--- config.mk ---
export PLATFORM = asap7
export DESIGN_NAME = pipeline_fetch
export DESIGN_NICKNAME = d
export VERILOG_FILES = /design/src/rtl/pipeline_fetch_pkg.sv /design/src/rtl/pipeline_fetch_buffer.sv /design/src/rtl/pipeline_fetch.sv
export SDC_FILE = /design/constraint.sdc
export NUM_CORES = 1
export LEC_CHECK = 0
export ABC_AREA = 1
export BUFFER_PORTS_ARGS = -buffer_cell BUFx4_ASAP7_75t_R
export CAP_MARGIN = 20
export CORE_UTILIZATION = 25
export CORNER = TC
export CTS_CLUSTER_DIAMETER = 5
export CTS_CLUSTER_SIZE = 12
export DETAILED_ROUTE_END_ITERATION = 8
export GPL_TIMING_DRIVEN = 0
export HOLD_SLACK_MARGIN = 3.0
export PLACE_DENSITY = 0.51
export SLEW_MARGIN = 15
export SYNTH_ARGS = -nofsm -noshare
export SYNTH_HDL_FRONTEND = slang
export SYNTH_SLANG_ARGS = --single-unit
--- constraint.sdc ---
# times in ps, capacitances in fF
create_clock -name clk -period 480 [get_ports clk]
set_clock_uncertainty 5 [all_clocks]
set_input_delay 96 -clock clk [delete_from_list [all_inputs] [get_ports clk]]
set_output_delay 96 -clock clk [all_outputs]
set_load 1 [all_outputs]
--- src/rtl/pipeline_fetch_pkg.sv ---
// Shared types and constants for the instruction-fetch stage.
package pipeline_fetch_pkg;

  // Number of fetched words that can wait for decode.
  localparam int FETCH_QUEUE_DEPTH = 2;

  // Width of the queue occupancy counter (holds 0..FETCH_QUEUE_DEPTH).
  localparam int FETCH_CNT_W = 2;

  // Occupancy value at which no further fetch may be issued.
  localparam logic [FETCH_CNT_W-1:0] FETCH_CNT_FULL = FETCH_CNT_W'(FETCH_QUEUE_DEPTH);

  // Request-side FSM states.
  typedef enum logic [1:0] {
    S_REQ  = 2'd0,  // nothing outstanding, may issue
    S_WAIT = 2'd1,  // one request outstanding, its data will be kept
    S_DROP = 2'd2   // one request outstanding, its data will be discarded
  } fetch_state_e;

endpackage

--- src/rtl/pipeline_fetch_buffer.sv ---
// Two-entry FIFO of {pc, inst} pairs between the memory response and decode.
// Head outputs read as zero when the queue is empty.
module pipeline_fetch_buffer
  import pipeline_fetch_pkg::*;
#(
  parameter int WIDTH = 32
) (
  input  logic                   clk,
  input  logic                   rst,
  input  logic                   push_i,
  input  logic                   pop_i,
  input  logic                   clear_i,
  input  logic [WIDTH-1:0]       pc_i,
  input  logic [WIDTH-1:0]       inst_i,
  output logic [FETCH_CNT_W-1:0] count_o,
  output logic [WIDTH-1:0]       head_pc_o,
  output logic [WIDTH-1:0]       head_inst_o
);

  logic [WIDTH-1:0]       pc_mem_q   [FETCH_QUEUE_DEPTH];
  logic [WIDTH-1:0]       inst_mem_q [FETCH_QUEUE_DEPTH];
  logic                   head_q, head_d;
  logic [FETCH_CNT_W-1:0] count_q, count_d;
  logic                   tail;
  logic                   do_pop;
  logic                   do_push;

  // With two slots the tail is the head plus the low occupancy bit; a full
  // queue wraps the tail back onto the head slot.
  assign tail    = head_q ^ count_q[0];
  assign do_pop  = pop_i && (count_q != '0) && !clear_i;
  assign do_push = push_i && !clear_i && ((count_q != FETCH_CNT_FULL) || do_pop);

  // Next head pointer and occupancy; clear wins over push and pop.
  always_comb begin
    // NOTE: every signal written here gets a default first so no latch is inferred.
    head_d  = head_q;
    count_d = count_q;
    if (clear_i) begin
      head_d  = 1'b0;
      count_d = '0;
    end else begin
      head_d  = head_q ^ do_pop;
      count_d = count_q + FETCH_CNT_W'(do_push) - FETCH_CNT_W'(do_pop);
    end
  end

  // Pointer and occupancy registers.
  always_ff @(posedge clk or posedge rst) begin
    // NOTE: state registers use non-blocking assignments so every flop samples pre-edge values.
    if (rst) begin
      head_q  <= 1'b0;
      count_q <= '0;
    end else begin
      head_q  <= head_d;
      count_q <= count_d;
    end
  end

  // Entry storage, written at the tail on push.
  always_ff @(posedge clk) begin
    // NOTE: the data array is not reset; occupancy alone decides what is valid.
    if (do_push) begin
      pc_mem_q[tail]   <= pc_i;
      inst_mem_q[tail] <= inst_i;
    end
  end

  assign count_o     = count_q;
  assign head_pc_o   = (count_q == '0) ? '0 : pc_mem_q[head_q];
  assign head_inst_o = (count_q == '0) ? '0 : inst_mem_q[head_q];

endmodule

--- src/rtl/pipeline_fetch.sv ---
// Instruction-fetch stage: owns the PC, keeps at most one memory request in
// flight, queues returned words and squashes work on a redirect.
module pipeline_fetch
  import pipeline_fetch_pkg::*;
#(
  parameter int                    DATA_WIDTH = 32,
  parameter logic [DATA_WIDTH-1:0] RESET_PC   = '0
) (
  input  logic                  clk,
  input  logic                  rst,
  input  logic                  stall,
  input  logic                  redirect,
  input  logic [DATA_WIDTH-1:0] redirect_target,
  output logic                  imem_req,
  output logic [DATA_WIDTH-1:0] imem_addr,
  input  logic                  imem_ready,
  input  logic                  imem_rvalid,
  input  logic [DATA_WIDTH-1:0] imem_rdata,
  output logic [DATA_WIDTH-1:0] pc_out,
  output logic [DATA_WIDTH-1:0] inst_out,
  output logic                  bubble_out
);

  localparam logic [DATA_WIDTH-1:0] PC_STEP     = DATA_WIDTH'(4);
  localparam logic [DATA_WIDTH-1:0] RESET_PC_AL = {RESET_PC[DATA_WIDTH-1:2], 2'b00};

  fetch_state_e           state_q, state_d;
  logic [DATA_WIDTH-1:0]  pc_q, pc_d;
  logic [DATA_WIDTH-1:0]  issued_pc_q, issued_pc_d;
  logic                   req;
  logic                   push;
  logic                   pop;
  logic [FETCH_CNT_W-1:0] count;
  logic                   unused_target_bits;

  // The low target bits are dropped: the PC is always word aligned.
  assign unused_target_bits = ^redirect_target[1:0];

  // Next-state, request and push decisions; a redirect overrides the PC last.
  always_comb begin
    state_d     = state_q;
    pc_d        = pc_q;
    issued_pc_d = issued_pc_q;
    req         = 1'b0;
    push        = 1'b0;
    unique case (state_q)
      S_REQ: begin
        // Issuing only with free space guarantees the response can be queued.
        req = !rst && (count != FETCH_CNT_FULL) && !redirect;
        if (req && imem_ready) begin
          pc_d        = pc_q + PC_STEP;
          issued_pc_d = pc_q;
          state_d     = S_WAIT;
        end
      end
      S_WAIT: begin
        if (imem_rvalid) begin
          push    = !redirect;
          state_d = S_REQ;
        end else if (redirect) begin
          state_d = S_DROP;
        end
      end
      S_DROP: begin
        if (imem_rvalid) begin
          state_d = S_REQ;
        end
      end
      default: state_d = S_REQ;
    endcase
    if (redirect) begin
      pc_d = {redirect_target[DATA_WIDTH-1:2], 2'b00};
    end
  end

  // FSM state, PC and PC-of-outstanding-request registers.
  always_ff @(posedge clk or posedge rst) begin
    if (rst) begin
      state_q     <= S_REQ;
      pc_q        <= RESET_PC_AL;
      issued_pc_q <= RESET_PC_AL;
    end else begin
      state_q     <= state_d;
      pc_q        <= pc_d;
      issued_pc_q <= issued_pc_d;
    end
  end

  // A redirect empties the queue, which also suppresses any pop that cycle.
  assign pop = !stall && (count != '0) && !redirect;

  pipeline_fetch_buffer #(
    .WIDTH (DATA_WIDTH)
  ) u_buffer (
    .clk         (clk),
    .rst         (rst),
    .push_i      (push),
    .pop_i       (pop),
    .clear_i     (redirect),
    .pc_i        (issued_pc_q),
    .inst_i      (imem_rdata),
    .count_o     (count),
    .head_pc_o   (pc_out),
    .head_inst_o (inst_out)
  );

  assign imem_req   = req;
  assign imem_addr  = pc_q;
  assign bubble_out = (count == '0);

endmodule

# Word-level counts from Yosys, hierarchy flattened
# Memory sizes are Yosys's and may differ from the RTL's.
# Index checks and enable logic that the tools add are counted.
[word_totals]
input_bits = 70
reg_bits = 69
ram_bits = 128
word_cells = 56
out_inout_bits = 98
memories = 2
[op_classes]
addsub = 3
bitwise_logic = 2
n_reduce_logical = 21
eq_ne = 6
mux = 17
[mem_list]
columns = ["name", "depth", "width", "rd", "rd_ports_with_merged_regs", "write_ports", "line", "source"]
rows = [
  ["u_buffer.inst_mem_q", 2, 32, 1, 0, 1, "pipeline_fetch_buffer.sv:21", "logic [WIDTH-1:0] inst_mem_q [FETCH_QUEUE_DEPTH];"],
  ["u_buffer.pc_mem_q", 2, 32, 1, 0, 1, "pipeline_fetch_buffer.sv:20", "logic [WIDTH-1:0] pc_mem_q [FETCH_QUEUE_DEPTH];"],
]
[ops]
columns = ["operator", "count"]
rows = [
  ["2-to-1 mux 32 bit", 5],
  ["adder 32 x 3 -> 32 bit (second input constant)", 1],
  ["2-to-1 mux 2 bit", 5],
  ["logical AND 1 bit", 9],
  ["2-to-1 mux 1 bit", 6],
  ["!= test 2 bit (second input constant)", 3],
  ["case mux 2 bit (3 select lines)", 1],
  ["nonzero test 2 bit", 3],
  ["zero test 2 bit", 2],
  ["AND reduction 2 bit", 2],
  ["zero test 1 bit", 3],
  ["!= test 3 bit (second input constant)", 1],
  ["AND reduction 3 bit", 1],
  ["adder 2 x 1 -> 2 bit", 1],
  ["== test 2 x 1 -> 1 bit (second input constant)", 1],
  ["== test 2 bit (second input constant)", 1],
  ["subtractor 2 x 1 -> 2 bit", 1],
  ["XOR 1 bit", 2],
  ["logical OR 1 bit", 1],
]

# Logic depth before layout (Yosys ltp)
# Gate-level depths: netlist (run 1).
[depth]
depth_word = 10
depth_mapped = 9
depth_no_buf = 8

# Modules after synthesis
# A second synthesis (run 1) with hierarchy kept.
[unflattened]
hier_cells = 1046
area_unflattened_um2 = 139.720
[modules_own_cells]
columns = ["mod", "area_each_um2", "seq_area_each_um2", "instances", "cells_each"]
rows = [
  ["pipeline_fetch_buffer", 81.196, 38.462, 1, 593],
  ["pipeline_fetch", 58.524, 23.503, 1, 453],
]

# Least setup slack after synthesis (run 1)
# No wires, ideal clock.
[synth_timing]
kind = "input -> register"
from = "input redirect"
to = "memory u_buffer.inst_mem_q[0][26]"
slack_ps = 167.6
cell_stages = 8
path_buffers = 3
setup_time_ps = 20.6
arrival_time_ps = 286.8
path_cell_list = "BUFx4f INVx3 AND4x1 OAI21x1 BUFx3 BUFx3 OR3x1 NAND2x1"
[synth_via]
elab_chain_cells = 8
elab_cells_between_ends = 11
classes_between = "mux (4); reduce/logical (7)"
[synth_lines]
columns = ["item", "line", "source"]
rows = [
  ["start, declared", "pipeline_fetch.sv:12", "input logic redirect,"],
  ["zero test 1 bit *", "n/a", ""],
  ["logical AND 1 bit", "pipeline_fetch.sv:90", "assign pop = !stall && (count != '0) && !redirect;"],
  ["logical AND 1 bit (2 in a row)", "pipeline_fetch_buffer.sv:31", "assign do_pop = pop_i && (count_q != '0) && !clear_i;"],
  ["logical OR 1 bit", "pipeline_fetch_buffer.sv:32", "assign do_push = push_i && !clear_i && ((count_q != FETCH_CNT_FULL) || do_pop);"],
  ["logical AND 1 bit *", "pipeline_fetch_buffer.sv:32", ""],
  ["2-to-1 mux 1 bit *", "pipeline_fetch_buffer.sv:63", "if (do_push) begin"],
  ["2-to-1 mux 1 bit (implied by the code) *", "pipeline_fetch_buffer.sv:65", "inst_mem_q[tail] <= inst_i;"],
  ["end, declared", "pipeline_fetch_buffer.sv:21", ""],
]
# Mark *: on every way between the ends. The rest lies on a longest branch, timed or not.

# Final worst setup path (run 1)
[layout_timing]
from = "register u_buffer.count_q[0] (netlist: u_buffer.count_o[0])"
to = "output pc_out[17]"
[layout_via]
elab_chain_cells = 2
[layout_lines]
columns = ["item", "line", "source"]
rows = [
  ["start, declared", "pipeline_fetch_buffer.sv:23", "logic [FETCH_CNT_W-1:0] count_q, count_d;"],
  ["start signal, assigned", "pipeline_fetch_buffer.sv:56", "count_q <= count_d;"],
  ["zero test 2 bit", "pipeline_fetch_buffer.sv:70", "assign head_pc_o = (count_q == '0) ? '0 : pc_mem_q[head_q];"],
  ["2-to-1 mux 32 bit", "pipeline_fetch_buffer.sv:70", ""],
  ["end, declared", "pipeline_fetch.sv:19", "output logic [DATA_WIDTH-1:0] pc_out,"],
]
# Every way passes these cells.

==> results of run 1 <==
state kept, by name, summed over array words and instances (netlist names):
register             count
imem_addr               30
issued_pc_q             30
u_buffer.count_o         2
u_buffer.inst_mem_q     64
u_buffer.head_q          1
u_buffer.pc_mem_q       60
state_q                  2
cell usage after synthesis (all sizes together):
cell,instances
AO32,1
OAI21,161
AND3,2
AND4,1
AND2,10
OA21,143
DFFASRHQN,65
BUF,93
AO21,39
DFFHQN,124
TIEHI,1
XNOR2,1
NAND3,3
NOR2,88
NAND2,203
TIELO,1
OR3,130
AOI22,11
XOR2,7
INV,206
OR2,2
OA211,1
AOI21,4
how the worst max path moves through the flow:
stage                                  start                                   end
3_3_place_gp       u_buffer.head_q$_DFF_PP0_                            pc_out[12]
3_5_place_dp       u_buffer.head_q$_DFF_PP0_                            pc_out[12]
4_1_cts            u_buffer.head_q$_DFF_PP0_                            pc_out[12]
5_1_grt            u_buffer.head_q$_DFF_PP0_                            pc_out[10]
6_report       u_buffer.count_o[0]$_DFF_PP0_                            pc_out[17]
2_1_floorplan                       redirect  u_buffer.inst_mem_q[0][26]$_DFFE_PP_
cell families (layout without fill, tap and decap cells):
family,Yosys count,in the layout,share of synthesized area (%)
buf+inv,299,493,10.4
compound gates,360,360,25.0
other cells,2,69,0.0560
flops,189,189,38.9
simple gates,439,439,24.8
xor+xnor,8,8,0.821
power by group:
group | internal (µW) | total (µW) | leakage [µW] | switching (µW)
Clock | 301 | 501 | 0.0112 | 200
Sequential | 608 | 664 | 0.0389 | 55.4
Combinational | 179 | 414 | 0.116 | 235
through the flow:
stage / util (%) / instance area (µm²) / power, µW / hold slack [ps] / setup slack (ps)
2_1_floorplan: - / 159 / 999 / 54.9 / 168
3_3_place_gp: 29.2 / 181 / 1090 / 56.0 / 113
3_5_place_dp: 29.3 / 182 / 1090 / 56.3 / 113
4_1_cts: 30.5 / 189 / 1590 / 10.5 / 20.0
5_1_grt: 30.5 / 189 / 1640 / 8.26 / 11.0
6_report: 30.5 / 189 / 1580 / 15.2 / 30.0
worst max-delay path: stages (launching register included):
cell	delay, ps
DFFASRHQNx1	79
AND2x2	38
INVx2	24
BUFx2	41
OA21x2	28
OA21x2	25
BUFx4	26
routing by layer:
| layer | global-route usage (%) | up-vias | share of wire (%) |
|---|---|---|---|
| M3 | 13.4 | 482 | 47 |
| M5 | 1.94 | 0 | 2.9 |
| M1 | - | 4539 | - |
| M7 | 0 | - | 0 |
| M2 | 16.5 | 6447 | 43 |
| M6 | 0 | 0 | 0 |
| M4 | 2.33 | 103 | 6.6 |
area by class of cell:
type                       instances  area [µm²]
sequential                       189        60.8
inverter                         206        9.10
clock buffer                      25        6.75
clock inverter                     7       0.598
tie                               69        3.02
multi-input combinational        807        79.1
buffer                            93        7.22
tap                              184        5.37
timing repair buffer             162        17.0
fill                            3018         431
==> metrics.csv, run 1 <==
metric,value,unit
status,"complete, no violations",
synth_area_leaders,"DFFHQNx1, DFFASRHQNx1, OAI21x1",
yosys.area.top_type,DFFHQNx1,
placed_cells,1710,
start_util,25.2,%
rr_endpoint,u_buffer.pc_mem_q[0][14]$_DFFE_PP_,
drt-wirelength-per-cell,2.38,µm
r2r_cells,6,
worst_slew_pin_slew,84.0,ps
post-cts-setup-buffer-count,0,
fin_crit_sh,93.7,%
avgSynthCellArea,0.120,µm²
synth-seq-area-share,38.9,%
finalSetupViolations,0,
critPathArrivalTime,349,ps
drtPass1Iterations,4,
die_y,27.0,µm
vias,11571,
fmax,2220,MHz
dp_hpwl,3170,µm
clockBufferDepth,2,
cts_tree,done,
finalHoldViolations,0,
ys_types,28,
chipWidth,27.0,µm
grt_pass1_wl,6240,µm
grt_max_degree,33,
die_area,729,µm²
rr_startpoint,u_buffer.count_o[0]$_DFF_PP0_,
root_buffer,BUFx8,
syn-cell-area,156,µm²
syn_inst,1297,
port_buffers,160,
yosys_register_bits,189,
initialDrtViolationCount,161,
path_class,reg2out,
nets,1615,
power.density,8360,nW/µm²
wl,4150,µm
drive_gt1_share,29.3,%
finalCriticalPeriod,450,ps
ctsHtreeMaxLevel,4,
overflow,0,
layout_common_cells,"INVx1, NAND2x1, OAI21x1",
cts_made_buffers,17,
vdd_drop_max,2.91,mV
cts_sinks,189,
grt_pass1_vias,10674,
dr_wl_m4,274,µm
yosys_warnings,1,
maxCapViolCount,0,
ios,168,
cp_max_fo,10,
via_per_inst,6.64,
antenna_left,0,
placeableCoreArea,620,µm²
leakagePower,0.166,µW
drv_slew,0,
antenna-diode-count,0,
fin_cells,1742,
rsz0062_at_grt,no,
hp-class,in2async,
cp-end-kind,output pin,
area_growth,20.9,%
setup_tns,0,ps
cts_resized,0,
gp_congestion,0.555,
max_slew_margin,73.8,%
drc,0,
row_count,92,
m2_length,1800,µm
required,379,ps
hold_buffers,0,
clk_pin_slew,14,ps
r2r_slack,144,ps
synth.top_cell.area_share,23.1,%
track_usage,6.98,%
start_kind,flop,
clock_latency,84,ps
wl_m3,1960,µm
Power figures use the tool's default switching activity.
==> inputs of run 2 (changes only) <==
Settings changed: RECOVER_POWER from default to 25.
==> metrics.csv, run 2 (synthesis gave the netlist of run 1 again) <==
metric,value,unit,change
wl,4150,µm,unchanged
layout_common_cells,"INVx1, NAND2x1, OAI21x1",,unchanged
maxCapViolCount,0,,unchanged
critPathArrivalTime,349,ps,about the same
grt_use_m3,13.4,%,unchanged
track_usage,6.98,%,unchanged
placeableCoreArea,620,µm²,unchanged
root_buffer,BUFx8,,unchanged
clock_latency,83,ps,was 84 ps
top_register,u_buffer.inst_mem_q,,unchanged
start_kind,flop,,unchanged
status,"complete, no violations",,unchanged
use_m4,2.33,%,unchanged
antenna_left,0,,unchanged
grt_pass1_vias,10674,,unchanged
clockBufferDepth,2,,unchanged
initialDrtViolationCount,149,,was 161
pwr-share-clk,31.7,%,about the same
setup_tns,0,ps,unchanged
vias,11566,,about the same
dp_hpwl,3170,µm,unchanged
gp_congestion,0.555,,unchanged
drc,0,,unchanged
rr_endpoint,imem_addr[8]$_DFFE_PP0P_,,was u_buffer.pc_mem_q[0][14]$_DFFE_PP_
cp_max_fo,10,,unchanged
hold_buffers,0,,unchanged
cts_made_buffers,17,,unchanged
die_y,27.0,µm,unchanged
clk_pin_slew,14,ps,about the same
switchingPower,490,µW,about the same
seq_power_share,42.1,%,was 42.0%
place_area,182,µm²,unchanged
grt_pass1_wl,6240,µm,unchanged
nets,1615,,unchanged
ctsHtreeMaxLevel,4,,unchanged
ios,168,,unchanged
p_comb_share,26.2,%,about the same
antenna-diode-count,0,,unchanged
drive_gt1_share,29.1,%,was 29.3%
rr_startpoint,u_buffer.count_o[0]$_DFF_PP0_,,unchanged
overflow,0,,unchanged
finalHoldViolations,0,,unchanged
port_buffers,160,,unchanged
cts_tree,done,,unchanged
drt-wirelength-per-cell,2.38,µm,unchanged
vdd_drop_max,2.91,mV,about the same
path_class,reg2out,,unchanged
required,379,ps,about the same
row_count,92,,unchanged
leakagePower,0.165,µW,was 0.166 µW
finalSetupViolations,0,,unchanged
use_m2,16.5,%,unchanged
finalCriticalPeriod,450,ps,about the same
hp-class,in2async,,unchanged
via_per_inst,6.64,,about the same
cp-end-kind,output pin,,unchanged
cts_sinks,189,,unchanged
largest_register_ffs,64,,unchanged
post-cts-setup-buffer-count,0,,unchanged
die_area,729,µm²,unchanged
fin_crit_sh,93.7,%,about the same
power.density,8370,nW/µm²,was 8360 nW/µm²
rsz0062_at_grt,no,,unchanged
switching_share,31.1,%,about the same
worst_slew_pin_slew,158,ps,was 84.0 ps
start_util,25.2,%,unchanged
drtPass1Iterations,4,,unchanged
final_common_cell,INVx1,,
fin_area,188,µm²,was 189 µm²
drv_slew,0,,unchanged
top_regs,"u_buffer.inst_mem_q (64), u_buffer.pc_mem_q (60)",,unchanged
final_core_util,30.4,%,was 30.5%
r2r_slack,141,ps,was 144 ps
chipWidth,27.0,µm,unchanged
r2r_cells,7,,was 6
fmax,2220,MHz,about the same
p_int,1090,µW,about the same
cts_resized,0,,unchanged
max_slew_margin,50.5,%,was 73.8%
area_growth,20.5,%,was 20.9%
top_usage_layer,M2,,unchanged
grt_max_degree,33,,unchanged
run 2: critical path, cell delays in order (launching register included):
cell,delay (ps)
DFFASRHQNx1,79
AND2x2,38
INVx2,24
BUFx2,41
OA21x2,28
OA21x2,25
BUFx4,26
run 2: power by group through the flow:
stage	clock network [µW]	registers [µW]	logic, µW
5_1_grt	525	669	440
2_1_floorplan	0	667	332
3_5_place_dp	0	677	417
3_3_place_gp	0	676	412
4_1_cts	509	664	419
6_report	501	664	412
run 2: worst max path at each step:
stage / from / to
finish: u_buffer.count_o[0]$_DFF_PP0_ / pc_out[17]
global route: u_buffer.head_q$_DFF_PP0_ / pc_out[10]
CTS: u_buffer.head_q$_DFF_PP0_ / pc_out[12]
detailed placement: u_buffer.head_q$_DFF_PP0_ / pc_out[12]
global placement: u_buffer.head_q$_DFF_PP0_ / pc_out[12]
floorplan: redirect / u_buffer.inst_mem_q[0][26]$_DFFE_PP_
run 2: layout make-up:
class                   instances  area, µm²
tie cells                      69       3.02
flip-flops and latches        189       60.8
multi-input cells             807       79.1
well taps                     184       5.37
clock inverters                 7      0.598
plain buffers                  93       7.19
clock buffers                  25       6.75
fillers                      3025        431
inverters                     206       9.05
repair buffers                162       16.5
run 2: through the flow:
stage	hold slack (ps)	total power [µW]	setup slack, ps	std cells
after floorplan	54.9	999	168	1364
after global placement	56.0	1090	113	1708
after detailed placement	56.3	1090	113	1710
after CTS	10.5	1590	20.0	1742
after global routing	12.7	1630	11.0	1742
final	19.6	1580	30.3	1742
run 2: per-layer routing:
layer  routed length (µm)  vias up
M1                      -     4539
M5                    119        0
M7                      0        -
M6                      0        0
M3                   1960      483
M2                   1790     6442
M4                    278      102
==> inputs of run 3 (changes only) <==
Settings changed: PLACE_DENSITY 0.51 to default, PLACE_DENSITY_LB_ADDON from default to 0.08, SYNTH_HIERARCHICAL from default to 1, SYNTH_MINIMUM_KEEP_SIZE from default to 0.
==> metrics.csv, run 3 <==
metric,value,unit,change
drt-wirelength-per-cell,2.44,µm,was 2.38 µm
ctsHtreeMaxLevel,4,,unchanged
synth_xor_area_share,1.95,%,was 0.821%
setup_tns,0,ps,unchanged
fmax,2250,MHz,was 2220 MHz
cp_max_fo,10,,unchanged
multi_input_area,67.2,µm²,was 79.1 µm²
start_util,25.2,%,about the same
yosys_warnings,33,,was 1
nFillCells,2691,,was 3025
synth-seq-area-share,44.3,%,was 38.9%
drtPass1Iterations,4,,unchanged
path_class,reg2out,,unchanged
maxCapViolCount,0,,unchanged
post-cts-setup-buffer-count,0,,unchanged
hp-class,in2async,,unchanged
worst_slew_pin_slew,163,ps,was 158 ps
yosys.area.top_type,DFFHQNx1,,unchanged
cts_sinks,193,,was 189
final_common_cell,AO21x1,,was INVx1
grt_pass1_wl,5380,µm,was 6240 µm
placed_cells,1453,,was 1710
cp-end-kind,output pin,,unchanged
syn-cell-area,140,µm²,was 156 µm²
leakagePower,0.148,µW,was 0.165 µW
gp_congestion,0.543,,was 0.555
fin_crit_sh,92.6,%,was 93.7%
track_usage,6.86,%,was 6.98%
top_regs,"u_buffer/inst_mem_q (64), u_buffer/pc_mem_q (64)",,"was u_buffer.inst_mem_q (64), u_buffer.pc_mem_q (60)"
finalSetupViolations,0,,unchanged
p_comb_share,18.2,%,was 26.2%
synth_area_leaders,"DFFHQNx1, DFFASRHQNx1, AO21x1",,"was DFFHQNx1, DFFASRHQNx1, OAI21x1"
die_y,25.6,µm,was 27.0 µm
finalHoldViolations,0,,unchanged
avgSynthCellArea,0.134,µm²,was 0.120 µm²
synth_flop_cell,DFFHQNx1,,unchanged
r2r_slack,138,ps,was 141 ps
vdd_drop_max,2.49,mV,was 2.91 mV
row_count,87,,was 92
placeableCoreArea,554,µm²,was 620 µm²
drv_slew,0,,unchanged
p_int,991,µW,was 1090 µW
fin_cells,1485,,was 1742
synth.top_cell.area_share,26.7,%,was 23.1%
ios,168,,unchanged
root_buffer,BUFx8,,unchanged
chipWidth,25.6,µm,was 27.0 µm
power.density,8060,nW/µm²,was 8370 nW/µm²
whs,21.9,ps,was 19.6 ps
area_growth,22.6,%,was 20.5%
dp_hpwl,2740,µm,was 3170 µm
overflow,0,,unchanged
cts_tree,done,,unchanged
final-seq-area,62.0,µm²,was 60.8 µm²
yosysMostFrequentCell,AO21x1,,was INVx1
status,"complete, no violations",,unchanged
finalCriticalPeriod,444,ps,was 450 ps
yosys_register_bits,193,,was 189
layout_common_cells,"AO21x1, NOR2x1, BUFx4",,"was INVx1, NAND2x1, OAI21x1"
synth-simple-area-share,20.4,%,was 24.8%
initialDrtViolationCount,118,,was 149
synth_comb_area_leader,compound AO/OA/AOI/OAI gates,,unchanged
ys_top_cells_by_count,"AO21x1, NOR2x1, DFFHQNx1",,"was INVx1, NAND2x1, OAI21x1"
die_area,657,µm²,was 729 µm²
synth-adder-area-share,0,%,unchanged
cts_made_buffers,17,,unchanged
r2r_cells,8,,was 7
drc,0,,unchanged
nets,1368,,was 1615
ys_types,30,,was 28
synth-compound-area-share,25.8,%,was 25.0%
vias,9376,,was 11.6k
antenna_left,0,,unchanged
rsz0062_at_grt,no,,unchanged
grt_pass1_vias,9073,,was 10.7k
antenna-diode-count,0,,unchanged
drive_gt1_share,24.9,%,was 29.1%
clk_pin_slew,14,ps,about the same
pwr-share-clk,35.1,%,was 31.7%
start_kind,flop,,unchanged
via_per_inst,6.31,,was 6.64
max_slew_margin,49.1,%,was 50.5%
switchingPower,390,µW,was 490 µW
switching_share,28.2,%,was 31.1%
wl,3620,µm,was 4150 µm
clock_latency,83,ps,about the same
critPathArrivalTime,343,ps,was 349 ps
clockBufferDepth,2,,unchanged
syn_inst,1046,,was 1297
port_buffers,163,,was 160
required,379,ps,about the same
seq_power_share,46.7,%,was 42.1%
async_reset_ff_share,33.7,%,was 34.4%
grt_max_degree,24,,was 33
run 3: changes by cell type in the layout (fill, tap and decap cells not counted), moves of 22 or more:
cell,before,now
OAI21x1,161,42
NOR2x1,88,215
INVx1,204,78
OA21x2,143,1
BUFx3,25,3
NAND2x1,202,48
AND2x2,10,35
AO21x1,39,223
OR3x1,130,3
AOI21x1,4,96
run 3: timing repair:
| item | CTS | global route |
|---|---|---|
| hold buffers | 0 | 0 |
| gates resized for setup | 0 | 1 |
| setup endpoints to repair | 0 | 34 |
run 3: metrics by stage:
stage / util, % / worst slack [ps] / total power (µW) / instance area, µm²
6_report: 30.9 / 35.8 / 1380 / 171
5_1_grt: 30.9 / 11.0 / 1430 / 171
4_1_cts: 31.0 / 4.58 / 1400 / 172
3_5_place_dp: 29.8 / 60.2 / 914 / 165
3_3_place_gp: 29.7 / -110 / 912 / 164
2_1_floorplan: - / 34.5 / 848 / 143
run 3: final cells by class:
type                            instances  share of cell area (%)
Sequential cell                       193                    36.2
Tie cell                               71                    1.81
Clock buffer                           23                    3.61
Clock inverter                          9                   0.502
Buffer                                 70                    3.81
Inverter                               81                    2.10
Timing Repair Buffer                  165                    9.80
Tap cell                              174                    2.96
Multi-Input combinational cell        699                    39.2
run 3: cell families after synthesis:
logic type	after synthesis
buffers and inverters	151
other	3
AND/OR/NAND/NOR	318
AO/OA/AOI/OAI	364
flip-flops	193
XOR/XNOR	17
run 3: worst paths after layout:
path	from	to
min in group clk	imem_rdata[20]	u_buffer/inst_mem_q[0][20]$_DFFE_PP_
hold reg to reg	issued_pc_q[21]$_DFFE_PP0P_	u_buffer/pc_mem_q[0][21]$_DFFE_PP_
hold / removal	rst	u_buffer/count_o[1]$_DFF_PP0_
setup reg to reg	u_buffer/count_o[0]$_DFF_PP0_	u_buffer/inst_mem_q[1][29]$_DFFE_PP_
max in group asynchronous	rst	issued_pc_q[11]$_DFFE_PP0P_
setup / recovery	u_buffer/count_o[0]$_DFF_PP0_	pc_out[16]
run 3: critical path, cell delays in order, from the launching register on:
cell and delay, ps:
DFFASRHQNx1 74, NAND2x1 35, INVx2 30, BUFx2 42
AO21x1 30, AOI21x1 17, BUFx4 29
run 3: power groups by stage:
stage / Clock [µW] / Combinational [µW] / Sequential, µW
floorplan: 0 / 197 / 651
global placement: 0 / 255 / 657
detailed placement: 0 / 256 / 657
CTS: 496 / 258 / 645
global route: 511 / 269 / 650
finish: 485 / 252 / 645
run 3: per-layer routing:
| layer | routed length [µm] | up-vias | GRT usage (%) |
|---|---|---|---|
| M3 | 1660 | 326 | 12.9 |
| M6 | 0 | 0 | 0 |
| M5 | 116 | 0 | 2.18 |
| M4 | 205 | 91 | 2.30 |
| M2 | 1640 | 5145 | 16.3 |
| M1 | - | 3814 | - |
| M7 | 0 | - | 0 |
